==> config.mk <==
export PLATFORM = ihp-sg13g2
export DESIGN_NAME = mrc_lat_pipe
export DESIGN_NICKNAME = d
export VERILOG_FILES = /design/src/rtl/mrc_lat_pipe.sv
export SDC_FILE = /design/constraint.sdc
export NUM_CORES = 1
export LEC_CHECK = 0
export ABC_AREA = 1
export BUFFER_PORTS_ARGS = -buffer_cell sg13g2_buf_2
export CORE_AREA = 25 25 88 91
export CTS_CLUSTER_DIAMETER = 80
export DETAILED_ROUTE_END_ITERATION = 16
export DIE_AREA = 0 0 113 116
export HOLD_SLACK_MARGIN = 0.02
export PLACE_DENSITY = 0.42
export REMOVE_ABC_BUFFERS = 1
export SLEW_MARGIN = 15
export SYNTH_ARGS = -nofsm -noshare
export SYNTH_HDL_FRONTEND = slang
export SYNTH_SLANG_ARGS = --single-unit
==> constraint.sdc <==
create_clock -name clk -period 0.8 [get_ports clk]
set_input_delay 0.08 -clock clk [delete_from_list [all_inputs] [get_ports clk]]
set_output_delay 0.08 -clock clk [all_outputs]
set_load 0.03 [all_outputs]
==> src/rtl/mrc_lat_pipe.sv <==
// Fixed-depth shift register that tracks read-side metadata across memory latency.
module mrc_lat_pipe #(
  parameter int unsigned DEPTH = 1,
  parameter int unsigned W     = 13
) (
  input  logic         clk,
  input  logic         rst_n,
  input  logic [W-1:0] d_i,
  output logic [W-1:0] q_o
);

  logic [W-1:0] pipe_q [DEPTH];

  // Shift metadata one stage per clock; cleared on reset so no stale compares retire.
  always_ff @(posedge clk or negedge rst_n) begin
    if (!rst_n) begin
      for (int unsigned i = 0; i < DEPTH; i++) begin
        pipe_q[i] <= '0;
      end
    end else begin
      pipe_q[0] <= d_i;
      for (int unsigned i = 1; i < DEPTH; i++) begin
        pipe_q[i] <= pipe_q[i-1];
      end
    end
  end

  assign q_o = pipe_q[DEPTH-1];

endmodule

==> results.tsv <==
stage	metric	value	unit
critical_path	crit_path_top_delay_cell	dfrbpq_1	
die	tapCellCount	0	
place	pre_cts_ws	0.300	ns
place	portBuffers	27	
die	rows	17	
worst_hold_path	hold_path_class	input port to async pin	
die	coreArea	0.00401	mm2
drt	firstDrtPassIters	2	
synth	synth-main-ff-cell	dfrbpq_1	
timing	worst_slew_pin_slew	0.107	ns
cells_and_area	final_nets	74	
critical_path	arrival	0.47	ns
timing	final.min_clock_period	0.553	ns
outcome	status	finished, final reports clean	
clock_tree	numCtsBuffers	3	
cells_and_area	area_growth	78.3	%
die	die_w	113	um
synth	synth_warnings	1	
cells_and_area	diodes	0	
clock_tree	cts_tree	built	
timing	rsz0062_at_grt	false	
clock_tree	clockBufferDepth	2	
global_routing	gr-total-overflow	0	
power	worst_ir_drop_vdd	4.41	mV
global_routing	grt.total_usage	0.0193	
die	start_util	0.159	
global_routing	grt_pass1_wl	2430	um
global_routing	grt_pass1_vias	287	
power	p_per_area	1060	mW/mm2
synth	synthTopCellsByArea	dfrbpq_1 (100%)	
critical_path	path_class	flop to output pin	
flow_run	maxCapViolations	0	
synth	syn_area_per_cell	49.0	um2
synth	synth_cell_types	1	
critical_path	crit_required	0.72	ns
timing	hold_viol	0	
synth	ys_seq_area_frac	1.00	
clock_tree	cts_setup_buffers	0	
die	pin_count	28	
place	gp_congestion	0.534	
power	leakagePower	187	nW
timing	period_share	0.692	
synth	netlist_instances	13	
timing	max_freq	1.81	GHz
cells_and_area	multi_input_area	0	um2
critical_path	cpLargestDelayFamily	flip-flops	
drt	ant_nets	0	
synth	synth.ff_latch_count	13	
drt	routed_wl	1710	um
drt	drcViolationCount	0	
timing	setup_viol	0	
critical_path	crit_buf_inv	1	
critical_path	critPathMaxStageDelay	0.19	ns
timing	finalWorstSetupSlack	0.247	ns
synth	synth_top_area_cell	dfrbpq_1	
clock_tree	cts-resized-gates	0	
critical_path	worst_setup_path_end_kind	output pin	
cells_and_area	nMultiInputCombCells	0	
timing	slew_headroom	0.957	
drt	drtIter0Drc	8	
clock_tree	cts_root_buf	buf_2	
synth	syn_area	637	um2
global_routing	grt_start_max_net_pins	9	
synth	yosys-top-cells-count	dfrbpq_1 (13)	
clock_tree	clk_pin_slew	0.07	ns
drt	vias_per_cell	4.26	
place	dp_hpwl	1430	um
critical_path	path_cells	buf_2	
synth	synth_most_common_cell	dfrbpq_1	
cells_and_area	layout-drive-gt1-share	0.534	
timing	drv_fanout	0	
cells_and_area	largest_reg_flops	13	
clock_tree	ctsHoldBuffers	13	
critical_path	cp_max_fo	1	
die	dieArea	0.0131	mm2
critical_path	start_kind	flop	
synth	yosysTopAreaCellShare	1.00	
global_routing	grt_antenna_before_repair	0	
die	die_h	116	um
drt	wire_per_inst	29.5	um
clock_tree	cts_sinks	13	
drt	vias	247	
clock_tree	h-tree-depth	1	
timing	slew_violations	0	
timing	timing.setup.tns	0	ns
==> stage by stage <==
stage | power (W) | util | cell area (um2) | std cells | hold WS [ns]
after floorplan | 0.000932 | - | 637 | 13 | 0.112
after global placement | 0.000990 | 0.222 | 891 | 41 | 0.171
after detailed placement | 0.000990 | 0.222 | 891 | 41 | 0.172
after CTS | 0.00122 | 0.283 | 1140 | 58 | 0.124
after global routing | 0.00124 | 0.283 | 1140 | 58 | 0.124
final | 0.00121 | 0.283 | 1140 | 58 | 0.128
==> cells by family (layout without fill, tap and decap cells) <==
logic type | Yosys count | in the layout | share of synthesized area
buf+inv | 0 | 45 | 0
flops | 13 | 13 | 1.00
==> area by class of cell <==
type	instances	area, um2
repair buffers	41	466
flip-flops and latches	13	637
clock buffers	3	27.2
fillers	275	2870
clock inverters	1	5.44
==> placed cells by master, fill, tap and decap left out, drive strengths merged <==
cell         count
buf             31
inv              1
dfrbpq          13
dlygate4sd3     13
==> where the power goes <==
group / switching (W) / internal [W]
Clock: 0.000115 / 0.0000788
Sequential: 0.00000482 / 0.000882
Combinational: 0.0000564 / 0.0000689
==> how the worst max path moves through the flow <==
stage / slack (ns) / depth (start not counted) / start / end
5_1_grt: 0.20 / 1 / q_o[8] / q_o[8]
4_1_cts: 0.23 / 1 / q_o[5] / q_o[5]
2_1_floorplan: 0.49 / 0 / q_o[0] / q_o[0]
6_report: 0.25 / 1 / q_o[6] / q_o[6]
3_3_place_gp: 0.30 / 2 / rst_n / q_o[10]
3_5_place_dp: 0.30 / 2 / rst_n / q_o[12]
==> per-layer routing <==
| metal | global-route usage | up-vias | wire length (um) | part of all wire |
|---|---|---|---|---|
| Metal5 | 0 | - | 0 | 0 |
| Metal4 | 0 | 0 | 0 | 0 |
| Metal2 | 0.0352 | 104 | 718 | 0.42 |
| Metal3 | 0.0409 | 2 | 990 | 0.58 |
| Metal1 | - | 141 | - | - |
Note: power is estimated with default switching activity, not from simulation.
